===== config.mk =====
export PLATFORM = asap7
export DESIGN_NAME = riscv_mem_arbiter
export DESIGN_NICKNAME = d
export VERILOG_FILES = /design/src/rtl/riscv_mem_pkg.sv /design/src/rtl/riscv_arb_pick.sv /design/src/rtl/riscv_mem_arbiter.sv
export SDC_FILE = /design/constraint.sdc
export NUM_CORES = 1
export LEC_CHECK = 0
export ABC_AREA = 0
export BUFFER_PORTS_ARGS = -buffer_cell BUFx2_ASAP7_75t_R
export CELL_PAD_IN_SITES_DETAIL_PLACEMENT = 2
export CELL_PAD_IN_SITES_GLOBAL_PLACEMENT = 2
export CORE_MARGIN = 2
export CORE_UTILIZATION = 13
export CORNER = TC
export CTS_CLUSTER_DIAMETER = 10
export CTS_CLUSTER_SIZE = 40
export DETAILED_ROUTE_END_ITERATION = 7
export PLACE_DENSITY = 0.86
export SLEW_MARGIN = 30
export SYNTH_ARGS = -nofsm -noshare
export SYNTH_HDL_FRONTEND = slang
export SYNTH_SLANG_ARGS = --single-unit

===== constraint.sdc =====
# times in ps, capacitances in fF
create_clock -name clk -period 220 [get_ports clk]
set_clock_uncertainty 5 [all_clocks]
set_input_delay 11 -clock clk [delete_from_list [all_inputs] [get_ports clk]]
set_output_delay 11 -clock clk [all_outputs]
set_load 0.5 [all_outputs]

===== src/rtl/riscv_mem_pkg.sv =====
// Shared types for the fetch/data memory arbiter: read-owner FSM states, owner ids, constants.
// Arbitration mode is selected by ARB_ROUND_ROBIN_EN (see riscv_mem_arbiter).
package riscv_mem_pkg;

    localparam logic [3:0] BE_WORD  = 4'hF;
    localparam int         STARVE_W = 4;

    typedef enum logic [1:0] {
        IDLE  = 2'd0,
        RD_IF = 2'd1,
        RD_D  = 2'd2
    } rd_state_t;

    // OWN_D is the reset value of the round-robin pointer, so fetch wins first contention.
    typedef enum logic {
        OWN_D  = 1'b0,
        OWN_IF = 1'b1
    } owner_t;

endpackage


===== src/rtl/riscv_arb_pick.sv =====
// Combinational two-way grant: fixed data priority with starvation override, or round-robin
// when ARB_ROUND_ROBIN_EN is defined. Zero latency; a sole requester is always granted.
module riscv_arb_pick
    import riscv_mem_pkg::*;
#(
    parameter int STARVE_MAX = 4
) (
    input  logic                i_if_req,
    input  logic                i_d_req,
`ifdef ARB_ROUND_ROBIN_EN
    input  logic                i_rr_last,
`else
    input  logic [STARVE_W-1:0] i_starve_cnt,
`endif
    output logic                o_if_gnt,
    output logic                o_d_gnt
);

`ifndef ARB_ROUND_ROBIN_EN
    localparam logic [STARVE_W-1:0] STARVE_LIM = STARVE_W'(STARVE_MAX);
`endif

    logic w_fav_if;

    always_comb begin
`ifdef ARB_ROUND_ROBIN_EN
        w_fav_if = (i_rr_last == OWN_D);
`else
        w_fav_if = (i_starve_cnt == STARVE_LIM);
`endif
        o_if_gnt = 1'b0;
        o_d_gnt  = 1'b0;
        if (i_if_req && i_d_req) begin
            o_if_gnt = w_fav_if;
            o_d_gnt  = !w_fav_if;
        end else begin
            o_if_gnt = i_if_req;
            o_d_gnt  = i_d_req;
        end
    end

endmodule


===== src/rtl/riscv_mem_arbiter.sv =====
// Shares one single-cycle memory port between fetch and data; grant is same-cycle, read data
// returns one cycle later. ARB_ROUND_ROBIN_EN selects round-robin instead of priority+starvation.
module riscv_mem_arbiter
    import riscv_mem_pkg::*;
#(
    parameter int AW         = 32,
    parameter int DW         = 32,
    parameter int STARVE_MAX = 4
) (
    input  logic          clk,
    input  logic          rst,
    input  logic          if_req,
    input  logic [AW-1:0] if_addr,
    output logic          if_gnt,
    output logic          if_rvalid,
    output logic [DW-1:0] if_rdata,
    input  logic          d_req,
    input  logic          d_we,
    input  logic [3:0]    d_be,
    input  logic [AW-1:0] d_addr,
    input  logic [DW-1:0] d_wdata,
    output logic          d_gnt,
    output logic          d_rvalid,
    output logic [DW-1:0] d_rdata,
    output logic          mem_rd_req,
    output logic          mem_wr_req,
    output logic [3:0]    mem_be,
    output logic [AW-1:0] mem_addr,
    output logic [DW-1:0] mem_wdata,
    input  logic [DW-1:0] mem_rd_data,
    output logic          if_stall,
    output logic          d_stall
);

    logic      w_if_req, w_d_req, w_if_gnt, w_d_gnt;
    rd_state_t r_state, w_state_nxt;

    // Requests are masked during reset so every output, including stalls, reads as 0.
    assign w_if_req = if_req & ~rst;
    assign w_d_req  = d_req & ~rst;

`ifdef ARB_ROUND_ROBIN_EN
    logic r_rr_last;

    always_ff @(posedge clk or posedge rst) begin
        if (rst)           r_rr_last <= OWN_D;
        else if (w_if_gnt) r_rr_last <= OWN_IF;
        else if (w_d_gnt)  r_rr_last <= OWN_D;
    end

    riscv_arb_pick #(.STARVE_MAX(STARVE_MAX)) u_pick (
        .i_if_req  (w_if_req),
        .i_d_req   (w_d_req),
        .i_rr_last (r_rr_last),
        .o_if_gnt  (w_if_gnt),
        .o_d_gnt   (w_d_gnt)
    );
`else
    localparam logic [STARVE_W-1:0] STARVE_LIM = STARVE_W'(STARVE_MAX);
    logic [STARVE_W-1:0] r_starve_cnt;

    always_ff @(posedge clk or posedge rst) begin
        if (rst)                                      r_starve_cnt <= '0;
        else if (w_if_gnt)                            r_starve_cnt <= '0;
        else if (w_if_req && r_starve_cnt != STARVE_LIM) r_starve_cnt <= r_starve_cnt + 1'b1;
    end

    riscv_arb_pick #(.STARVE_MAX(STARVE_MAX)) u_pick (
        .i_if_req     (w_if_req),
        .i_d_req      (w_d_req),
        .i_starve_cnt (r_starve_cnt),
        .o_if_gnt     (w_if_gnt),
        .o_d_gnt      (w_d_gnt)
    );
`endif

    assign if_gnt   = w_if_gnt;
    assign d_gnt    = w_d_gnt;
    assign if_stall = w_if_req & ~w_if_gnt;
    assign d_stall  = w_d_req & ~w_d_gnt;

    always_comb begin
        mem_rd_req = 1'b0;
        mem_wr_req = 1'b0;
        mem_be     = '0;
        mem_addr   = '0;
        mem_wdata  = '0;
        if (w_if_gnt) begin
            mem_rd_req = 1'b1;
            mem_be     = BE_WORD;
            mem_addr   = if_addr;
        end else if (w_d_gnt) begin
            mem_rd_req = ~d_we;
            mem_wr_req = d_we;
            mem_be     = d_be;
            mem_addr   = d_addr;
            mem_wdata  = d_wdata;
        end
    end

    always_ff @(posedge clk or posedge rst) begin
        if (rst) r_state <= IDLE;
        else     r_state <= w_state_nxt;
    end

    // A new grant in RD_IF/RD_D simply overwrites the owner: reads are fully pipelined.
    always_comb begin
        w_state_nxt = IDLE;
        if_rvalid   = 1'b0;
        d_rvalid    = 1'b0;
        if_rdata    = '0;
        d_rdata     = '0;
        if (w_if_gnt)              w_state_nxt = RD_IF;
        else if (w_d_gnt && !d_we) w_state_nxt = RD_D;
        if (r_state == RD_IF) begin
            if_rvalid = 1'b1;
            if_rdata  = mem_rd_data;
        end
        if (r_state == RD_D) begin
            d_rvalid = 1'b1;
            d_rdata  = mem_rd_data;
        end
    end

endmodule

==> results.md, run 1 <==
Outcome:
- The flow ran to the end, but the final reports show violations.
- The final reports fail on negative setup slack.

STA:
- In the post-route analysis, the smallest setup slack over all paths is -82.91 ps.
- The achievable clock frequency is approximately 3300 MHz.
- The final hold violation count is 0.
- Measured against its own limit, the worst slew margin works out to 0.8338.
- In the finished design, the share of the clock period the worst path needs comes to 1.377.
- Setup repair after global routing could not meet its margin everywhere.
- The max-slew violation count came to 0.
- The shortest period the worst path allows is ~300 ps.
- Setup violations remaining at the end of the flow were counted as approximately 140.
- Hold timing on the final database bottoms out at a slack of around 2.5 ps.
- At the pin with the least slew margin, the transition time is between 50 and 60 ps.

Floorplanning:
- The floorplan step set the die height to between 15 and 20 um.
- The I/O pin count is 277.
- The initial utilization of the core area, before any placement, comes to 0.1335.
- The width of the chip is between 15 and 20 um.
- The die covers just over 300 sq um.
- The core area is between 150 and 200 sq um.
- The number of standard-cell rows in the floorplan is 49.

Drt:
- In the routed layout, each cell is associated on average with a via count of 6.751.
- In the final routing, the length of wire on M2 measures ~630 um.
- Dividing the detail-routed wire length by the instance count gives approximately 3.3 um.
- In the detailed route, the total length drawn on M3 is around 810 um.
- The iteration count of the initial detailed-routing pass is 4.
- The routed length on M4 is about 480 um.
- The first-iteration detailed-routing DRC count is 151.
- For this block, the routed nets add up to slightly above 2 mm of wire.
- The detailed router placed 4,152 vias in this run.
- The final routed DRC violation total is 0.
- Once detail routing completed, the nets flagged for antenna violations numbered 0.

Clocking:
- Clock-pin slew was measured on the worst setup and hold paths at around 12 ps.
- CTS built an H-tree with a depth of 1.
- The root buffer cell is BUFx4.
- TritonCTS built the clock tree.
- TritonCTS created 3 clock buffers.
- For this design, the sink count on the clock tree is 6.
- The clock reaches the later pin of the worst-skew pair after between 40 and 50 ps.
- The number of buffers on the longest clock path is 2.

Power and ir drop:
- The leakage component of the power is between 60 and 70 nW.
- The power density over the cells is between 10,000 and 15,000 nW/um^2.
- The peak supply drop is about 2400 uV.
- Overall power consumption after layout is estimated at 559.4 uW.

Logic synthesis:
- The gate count after technology mapping is around 220.
- The mean instance size in the synthesized netlist is 0.1085 sq um.
- The leading area contributor after synthesis is AND3x1.
- The post-synthesis cell type count is 26.
- The number of synthesized register bits is 6.
- The top flip-flop cell by instance count after synthesis is DFFASRHQNx1.
- The number of warnings printed during yosys synthesis is 1.
- After synthesis, the share of flip-flops with an asynchronous set or reset is 1.000.
- Sorting the synthesized cells by area gives the leading types as AND3x1, AO33x2, DFFASRHQNx1, BUFx2, BUFx12f.
- Summing every instance area after synthesis gives between 20 and 25 sq um.
- The top-area cell type share of the netlist area is 0.3662.
- For this run, the register share of the synthesized area comes to 0.09618.

Critical path:
- The endpoint type of the worst setup path is an output pin.
- The class of the most critical setup path is flop to output pin.
- For the worst setup path, the data arrival time is around 290 ps.
- Data on the critical path is required at its endpoint by ~200 ps.
- The startpoint of the worst-slack reg-to-reg timing path is r_starve_cnt[1].
- The worst setup path startpoint is r_starve_cnt[3].
- The largest fanout of any net on the critical path is 26.
- The type of element launching the critical path is a flop.

Final layout:
- 0 antenna diodes ended up in the layout.
- The most common cell after layout, fill and taps aside is BUFx2.
- The library cells used most frequently in the layout, excluding fill and tap cells, are BUFx2, BUFx3, AND3x1, AO33x2, BUFx6f.
- The final cell utilization of the core is 0.3054.
- The non-filler instance count after layout is just over 600.
- The final net count is approximately 660.
- Relative to the synthesized area, the layout overhead comes to 128.8%.
- The fraction of final layout cells sized beyond drive strength 1 is 0.7582.

Min path:
- The path type of the worst min-delay path is input port to flop.
- In this run the most critical hold path is launched from d_we.

Flow run:
- The max-capacitance violation count is 0.

Global route:
- The first-pass GRT wire length is around 2.6 mm.
- Across every metal layer, demand over resource in global routing totals 0.07008.
- The number of global-route vias before repair is around 4,000.
- After global routing the overflow that remains totals 0.
- The largest net degree at the start of global routing is 49.

Placed design:
- The total of buffers placed on input and output ports is about 280.
- The total placed cells including tap cells is around 600.
- The wire-length estimate of the detail-placed layout is about 1.6 mm.
- At the end of routability-driven placement, the weighted congestion stood at about 0.58.
-- cell families (layout without fill, tap and decap cells) --
group / after synthesis / count (layout) / share of synthesized area
AO/OA/AOI/OAI: 47 / 47 / 0.2867
buffers and inverters: 48 / 342 / 0.1776
AND/OR/NAND/NOR: 116 / 116 / 0.4377
other: 1 / 6 / 0.001850
flip-flops: 6 / 6 / 0.09618
-- registers in the layout, indices dropped and copies added (netlist names) --
name,count
r_state,2
r_starve_cnt,4
-- synth_stat cells (2+ instances only) --
cell,number
AO33x2,32
OA31x2,2
AND3x1,99
BUFx3,3
INVx1,8
BUFx12f,3
OR4x1,2
NOR2x1,2
OA21x2,3
AND5x1,3
BUFx2,27
AO32x1,5
BUFx6f,4
AND2x2,8
DFFASRHQNx1,6
-- timing repair --
item,4_1_cts,5_1_grt
hold buffers,2,0
pin swaps,21,79
gates cloned,4,10
setup buffers,5,7
endpoints found under the hold margin,7,0
resized for setup,91,126
setup endpoints to repair,142,145
-- final timing paths --
check	end	slack (ps)	depth (start not counted)
hold reg to reg	r_starve_cnt[0]	108	4
max in group asynchronous	r_state[0]	184	4
setup / recovery	mem_addr[12]	-83	6
setup reg to reg	r_starve_cnt[3]	-10	6
hold / removal	r_state[1]	2	4
min in group asynchronous	r_starve_cnt[1]	8	4
-- layout make-up --
type	count	area (sq um)
multi-input combinational	163	18.02
clock buffer	3	0.3062
inverter	10	0.6124
timing repair buffer	329	29.77
fill	1049	123.1
sequential	6	2.274
tie	6	0.2624
tap	98	2.858
-- metal layers --
metal / GRT usage / share of wire / up-vias
M1: - / - / 1470
M5: 0.02554 / 0.061 / 4
M6: 0 / 0 / 0
M4: 0.09293 / 0.24 / 111
M7: 0 / 0 / -
M3: 0.1152 / 0.39 / 464
M2: 0.1179 / 0.31 / 2103
-- power breakdown --
group	internal, mW	switching (mW)
clock network	0.0243	0.0130
registers	0.0369	0.00807
logic	0.280	0.197
total	0.341	0.218
-- critical path, cell delays in order (launching register included) --
cell	delay, ps
DFFASRHQNx1	69
BUFx3	29
AND2x4	21
AO31x2	30
BUFx12f	26
AO33x2	42
BUFx3	19
-- stage by stage --
| stage | setup slack (ps) | setup TNS (ps) | cell area, sq um |
|---|---|---|---|
| 6_report | -82.91 | -5649 | 54.11 |
| 3_3_place_gp | -24.88 | -1329 | 46.13 |
| 3_5_place_dp | -28.87 | -1550 | 46.13 |
| 4_1_cts | -77.62 | -5335 | 49.69 |
| 5_1_grt | -89.76 | -6632 | 54.11 |
| 2_1_floorplan | -4.616 | -138.5 | 23.93 |
Note: power is estimated with default switching activity, not from simulation.
==> inputs of run 2 (changes only) <==
Settings changed: CELL_PAD_IN_SITES_DETAIL_PLACEMENT 2 to unset, CELL_PAD_IN_SITES_GLOBAL_PLACEMENT 2 to unset, CORE_UTILIZATION 13 to 29, PLACE_DENSITY 0.86 to 0.85.
==> results.md, run 2 (synthesis results as in run 1) <==
Critical path:
- The type of element launching the critical path is a flop (unchanged).
- The class of the most critical setup path is flop to output pin (unchanged).
- The endpoint type of the worst setup path is an output pin (unchanged).
- The critical path data required time is 204 ps (about the same).
- The path depth of the worst reg2reg path was 5 (was 6).
- The worst endpoint data arrival time is 273 ps (was 287 ps).
- The largest fanout of any net on the critical path is 40 (was 26).

STA:
- The headroom to the max-slew limit is 0.8317 (was 0.8338).
- The achievable clock frequency is 3457 MHz (was 3301 MHz).
- The worst path setup slack after routing is -69.30 ps (was -82.91 ps).
- The shortest period the worst path allows is 289.3 ps (was 302.9 ps).
- The post-route fraction of the period consumed by the critical path is 1.315 (was 1.377).
- The transition time at the pin with the least slew margin is 53.85 ps (was 53.20 ps).
- RSZ-0062 raised after global routing: yes (unchanged).
- The max-slew violation count is 0 (unchanged).
- The total of endpoints with negative setup slack in the final report is 74 (was 141).
- The final worst hold slack was 0.5458 ps (was 2.477 ps).
- The final hold violation count is 0 (unchanged).

Drt:
- The routed length on M4 is 295 um (was 482 um).
- The number of nets still failing antenna checks after routing came to 0 (unchanged).
- The via count of the routed design came to 3,949 (was 4,152).
- The routed length on M3 is 641 um (was 809 um).
- The post-detailed-routing wire length came to 1.550 mm (was 2.049 mm).
- The via-per-instance ratio came to 7.002 (was 6.751).
- The detailed-route wire length per cell was 2.748 um (was 3.332 um).
- The iteration count of the initial detailed-routing pass is 4 (unchanged).
- The final routed DRC violation total is 0 (unchanged).
- The first-iteration detailed-routing DRC count came to 177 (was 151).
- The M2 routed wirelength after detailed routing came to 410 um (was 631 um).

Outcome:
- Status: finished with violations (unchanged).
- Violations in the final reports: negative setup slack (unchanged).

Power and ir drop:
- The power density over the cells is 9480 nW/um^2 (was 10,340 nW/um^2).
- The leakage component of the power was 53.80 nW (was 64.96 nW).
- The peak supply drop was 3084 uV (was 2371 uV).

Global route:
- The largest net degree at the start of global routing is 41 (was 49).
- The number of global-route vias before repair is 3,655 (was 3,992).
- The total routing resource utilization after global routing was 0.09922 (was 0.07008).
- The remaining global-route overflow was 0 (unchanged).
- The first-pass GRT wire length is 2.109 mm (was 2.636 mm).

Clocking:
- The H-tree depth reported by CTS is 1 (unchanged).
- The number of buffers created by CTS is 3 (unchanged).
- The CTS tree is done (unchanged).
- The number of clock sinks is 6 (unchanged).
- The clock edge transition at the registers on the reported setup and hold paths was 14 ps (was 12 ps).
- The source-to-sink clock delay at the later pin of the worst-skew pair is 37 ps (was 46 ps).
- The root buffer cell is BUFx2 (was BUFx4).
- The number of buffers on the longest clock path is 2 (unchanged).

Floorplanning:
- The chip height came to 13.03 um (was 17.49 um).
- The starting utilization of the core area is 0.3053 (was 0.1335).
- The core area is 77.45 sq um (was 177.2 sq um).
- The number of standard-cell rows in the floorplan is 32 (was 49).
- The area of the die was 169.8 sq um (was 305.8 sq um).
- The I/O pin count is 277 (unchanged).
- The width of the chip is 13.03 um (was 17.49 um).

Flow run:
- The max-capacitance violation count is 0 (unchanged).

Final layout:
- The number of fillers in the final layout came to 414 (was 1,049).
- The synthesis-to-finish area growth is 103.7% (was 128.8%).
- The number of antenna cells inserted is 0 (unchanged).
- The fraction of final layout cells sized beyond drive strength 1 is 0.7360 (was 0.7582).
- The flip-flop count of the largest register, all copies and words added was 4 (unchanged).
- The final net count is 639 (was 656).
- Largest registers: r_starve_cnt (4), r_state (2) (unchanged).
- The most common cell after layout, fill and taps aside is BUFx2 (unchanged).
- Commonest cells after routing, fill and taps aside: BUFx2, BUFx3, AND3x1, AO33x2, BUFx6f (unchanged).
- The final cell utilization of the core came to 0.6220 (was 0.3054).
- The register containing the most flip-flops in the final layout is r_starve_cnt (unchanged).

Placed design:
- The total of buffers placed on input and output ports is 276 (unchanged).
- The estimated wirelength of the detail-placed design is 1.312 mm (was 1.615 mm).
- The weighted congestion reported at the end of routability-driven placement is 0.6074 (was 0.5783).

Min path:
- The path type of the worst min-delay path is input port to asynchronous set/reset pin (was input port to flop).
==> run 2: worst paths after layout <==
path | start | slack [ps] | end
setup / recovery | r_starve_cnt[1] | -69 | mem_addr[20]
hold / removal | rst | 0.5 | r_starve_cnt[1]
setup reg to reg | r_starve_cnt[3] | -14 | r_state[1]
hold reg to reg | r_starve_cnt[1] | 96 | r_starve_cnt[1]
max in group asynchronous | rst | 187 | r_starve_cnt[0]
min in group clk | rst | 7 | r_starve_cnt[1]
==> run 2: repair_timing <==
item                                    4_1_cts  5_1_grt
gates resized for setup                      66       48
pin swaps                                     1        9
hold buffers                                  2        0
setup buffers                                 2        4
hold endpoints to repair                      7        0
cloned                                        0        4
endpoints found under the setup margin       79      140
==> run 2: power by group <==
| part | switching, mW | internal [mW] |
|---|---|---|
| combinational | 0.161 | 0.223 |
| sequential | 0.00980 | 0.0369 |
| clock | 0.0122 | 0.0138 |
| total | 0.183 | 0.273 |
==> run 2: critical path, cell delays in order (launching register included) <==
cell	delay, ps
DFFASRHQNx1	71
NAND2x2	14
OR4x1	40
BUFx10	32
AO33x2	50
BUFx3	19
==> run 2: cell type report <==
type	count	area [sq um]	area share
tap	64	1.866	0.03874
clock buffer	3	0.2187	0.004540
sequential	6	2.274	0.04722
inverter	10	0.5540	0.01150
multi-input combinational	163	17.19	0.3568
timing repair buffer	312	25.81	0.5357
tie	6	0.2624	0.005448
==> run 2: routing by layer <==
metal / vias to the layer above / track usage / part of all wire
M4: 164 / 0.08329 / 0.19
M3: 463 / 0.1808 / 0.41
M2: 1886 / 0.1604 / 0.26
M7: - / 0 / 0
M1: 1436 / - / -
M6: 0 / 0 / 0
M5: 0 / 0.07021 / 0.13
==> run 2: stage by stage <==
step / TNS, ps / setup WS, ps / total power, mW / instances / cell area (sq um)
floorplan: -138.5 / -4.616 / 0.2621 / 223 / 23.93
global placement: -1135 / -19.72 / 0.3845 / 551 / 44.96
detailed placement: -1268 / -21.46 / 0.3886 / 551 / 44.96
CTS: -4009 / -58.44 / 0.4388 / 557 / 46.64
global route: -4906 / -70.40 / 0.4745 / 564 / 48.17
finish: -4340 / -69.30 / 0.4567 / 564 / 48.17
==> inputs of run 3 (changes only) <==
Settings changed: CORE_ASPECT_RATIO set to 0.75.
==> results.md, run 3 (synthesis results as in run 1) <==
Outcome:
- Status: finished with violations (unchanged).
- Violations in the final reports: negative setup slack (unchanged).

Power and ir drop:
- The leakage component of the power is 53.60 nW (was 53.80 nW).
- The peak supply drop came to 3159 uV (was 3084 uV).
- The power density over the cells was 10,210 nW/um^2 (was 9480 nW/um^2).
- The overall power after layout was 492.7 uW (was 456.7 uW).

Clocking:
- The number of buffers on the longest clock path came to 2 (unchanged).
- The root buffer cell is BUFx2 (unchanged).
- The H-tree depth reported by CTS is 1 (unchanged).
- The source-to-sink clock delay at the later pin of the worst-skew pair is 36 ps (was 37 ps).
- The number of clock sinks is 6 (unchanged).
- The clock edge transition at the registers on the reported setup and hold paths is 12 ps (was 14 ps).
- The CTS tree is done (unchanged).
- The number of buffers created by CTS is 3 (unchanged).

Final layout:
- The register containing the most flip-flops in the final layout is r_starve_cnt (unchanged).
- The flip-flop count of the largest register, all copies and words added came to 4 (unchanged).
- The most common cell after layout, fill and taps aside is BUFx2 (unchanged).
- Commonest cells after routing, fill and taps aside: BUFx2, AND3x1, BUFx3, AO33x2, BUFx6f (was BUFx2, BUFx3, AND3x1, AO33x2, BUFx6f).
- The non-filler instance count after layout came to 558 (was 564).
- The final net count is 641 (was 639).
- The final instance area is 48.27 sq um (was 48.17 sq um).
- The fraction of final layout cells sized beyond drive strength 1 is 0.7430 (was 0.7360).
- The synthesis-to-finish area growth is 104.1% (was 103.7%).
- The number of antenna cells inserted is 0 (unchanged).
- Largest registers: r_starve_cnt (4), r_state (2) (unchanged).

Min path:
- The count of cells along the worst hold path is 4.
- The start point of the worst hold path is d_we.
- The path type of the worst min-delay path is input port to flop (was input port to asynchronous set/reset pin).
- The worst hold endpoint is r_state[1].

Floorplanning:
- The number of standard-cell rows in the floorplan is 28 (was 32).
- The chip height is 11.82 um (was 13.03 um).
- The starting utilization of the core area came to 0.3017 (was 0.3053).
- The width of the chip is 14.43 um (was 13.03 um).
- The area of the die was 170.5 sq um (was 169.8 sq um).
- The I/O pin count is 277 (unchanged).
- The core area is 78.38 sq um (was 77.45 sq um).

Critical path:
- The worst endpoint data arrival time came to 274 ps (was 273 ps).
- The type of element launching the critical path was a flop (unchanged).
- The class of the most critical setup path is flop to output pin (unchanged).
- The critical path data required time is 204 ps (about the same).
- The largest fanout of any net on the critical path is 27 (was 40).
- The endpoint type of the worst setup path is an output pin (unchanged).
- The startpoint of the worst-slack reg-to-reg timing path is r_starve_cnt[1] (was r_starve_cnt[3]).
- The register-to-register path setup slack is -7 ps (was -14 ps).
- The path depth of the worst reg2reg path came to 5 (unchanged).
- The endpoint of the worst-slack reg-to-reg timing path is r_starve_cnt[2] (was r_state[1]).

Global route:
- The number of global-route vias before repair came to 3,579 (was 3,655).
- The largest net degree at the start of global routing is 40 (was 41).
- The first-pass GRT wire length is 2.177 mm (was 2.109 mm).
- The total routing resource utilization after global routing is 0.09997 (was 0.09922).
- The remaining global-route overflow is 0 (unchanged).

Drt:
- The routed length on M4 was 290 um (was 295 um).
- The detailed-route wire length per cell came to 2.835 um (was 2.748 um).
- The iteration count of the initial detailed-routing pass is 4 (unchanged).
- The routed length on M3 is 645 um (was 641 um).
- The post-detailed-routing wire length came to 1.582 mm (was 1.550 mm).
- The number of nets still failing antenna checks after routing was 0 (unchanged).
- The first-iteration detailed-routing DRC count is 135 (was 177).
- The final routed DRC violation total is 0 (unchanged).
- The M2 routed wirelength after detailed routing is 449 um (was 410 um).
- The via-per-instance ratio is 7.154 (was 7.002).
- The via count of the routed design is 3,992 (was 3,949).

Placed design:
- The weighted congestion reported at the end of routability-driven placement was 0.5652 (was 0.6074).
- The total placed cells including tap cells was 541 (was 551).
- The total cell area at the placement stage was 44.56 sq um (was 44.96 sq um).
- The estimated wirelength of the detail-placed design is 1.299 mm (was 1.312 mm).
- The total of buffers placed on input and output ports is 276 (unchanged).

STA:
- RSZ-0062 raised after global routing: yes (unchanged).
- The worst path setup slack after routing is -70.20 ps (was -69.30 ps).
- The transition time at the pin with the least slew margin is 58.84 ps (was 53.85 ps).
- The post-route fraction of the period consumed by the critical path is 1.319 (was 1.315).
- The final hold violation count was 0 (unchanged).
- The max-slew violation count was 0 (unchanged).
- The shortest period the worst path allows is 290.2 ps (was 289.3 ps).
- The sum of negative setup slack is -4495 ps (was -4340 ps).
- The headroom to the max-slew limit was 0.8161 (was 0.8317).
- The total of endpoints with negative setup slack in the final report is 77 (was 74).
- The achievable clock frequency is 3446 MHz (was 3457 MHz).

Flow run:
- The max-capacitance violation count is 0 (unchanged).
[run 3: changes by cell type in the layout (fill, tap and decap cells not counted), sizes merged]
cell | previous run | this run
BUF | 315 | 317
[run 3: stage by stage]
step	hold slack (ps)	util	setup slack (ps)
detailed placement	33.66	0.5685	-24.49
global route	13.79	0.6159	-74.40
CTS	9.904	0.5936	-63.30
floorplan	-8.606	-	-4.616
global placement	32.67	0.5685	-19.09
finish	11.40	0.6159	-70.20
[run 3: critical path: stages (launching register included)]
cell and delay (ps):
DFFASRHQNx1 70, BUFx3 29, AND2x4 21, AO31x2 26, BUFx12f 25, AO33x2 43
BUFx3 19
[run 3: how the worst max path moves through the flow]
stage,from,end,slack (ps),depth (start not counted)
after global placement,r_starve_cnt[1],mem_addr[21],-19,5
after global routing,r_starve_cnt[1],mem_addr[21],-74,6
after floorplan,r_starve_cnt[0],mem_addr[10],-5,6
after detailed placement,r_starve_cnt[1],mem_wdata[2],-24,6
final,r_starve_cnt[1],mem_addr[23],-70,6
after CTS,r_starve_cnt[1],mem_addr[17],-63,5
[run 3: power by group]
part | internal (mW) | switching [mW]
Combinational | 0.246 | 0.176
Sequential | 0.0369 | 0.00804
Clock | 0.0138 | 0.0118
Total | 0.297 | 0.196
[run 3: repair_timing]
action | 4_1_cts | 5_1_grt
resized for setup | 80 | 27
cloned | 1 | 5
endpoints found under the hold margin | 7 | 0
setup buffers | 2 | 5
pin swaps | 1 | 3
endpoints found under the setup margin | 75 | 125
hold buffers | 2 | 0
[run 3: layout make-up]
class,count,area (sq um)
clock buffers,3,0.2187
multi-input cells,163,17.32
flip-flops and latches,6,2.274
well taps,56,1.633
repair buffers,314,26.01
tie cells,6,0.2624
inverters,10,0.5540
fillers,416,30.11
[run 3: layer usage]
metal  vias up  track usage  share of wire
M1        1440            -              -
M2        1902       0.1731           0.28
M3         490       0.1792           0.41
M4         160      0.07668           0.18
M5           0      0.06895           0.12
M6           0            0              0
M7           -            0              0
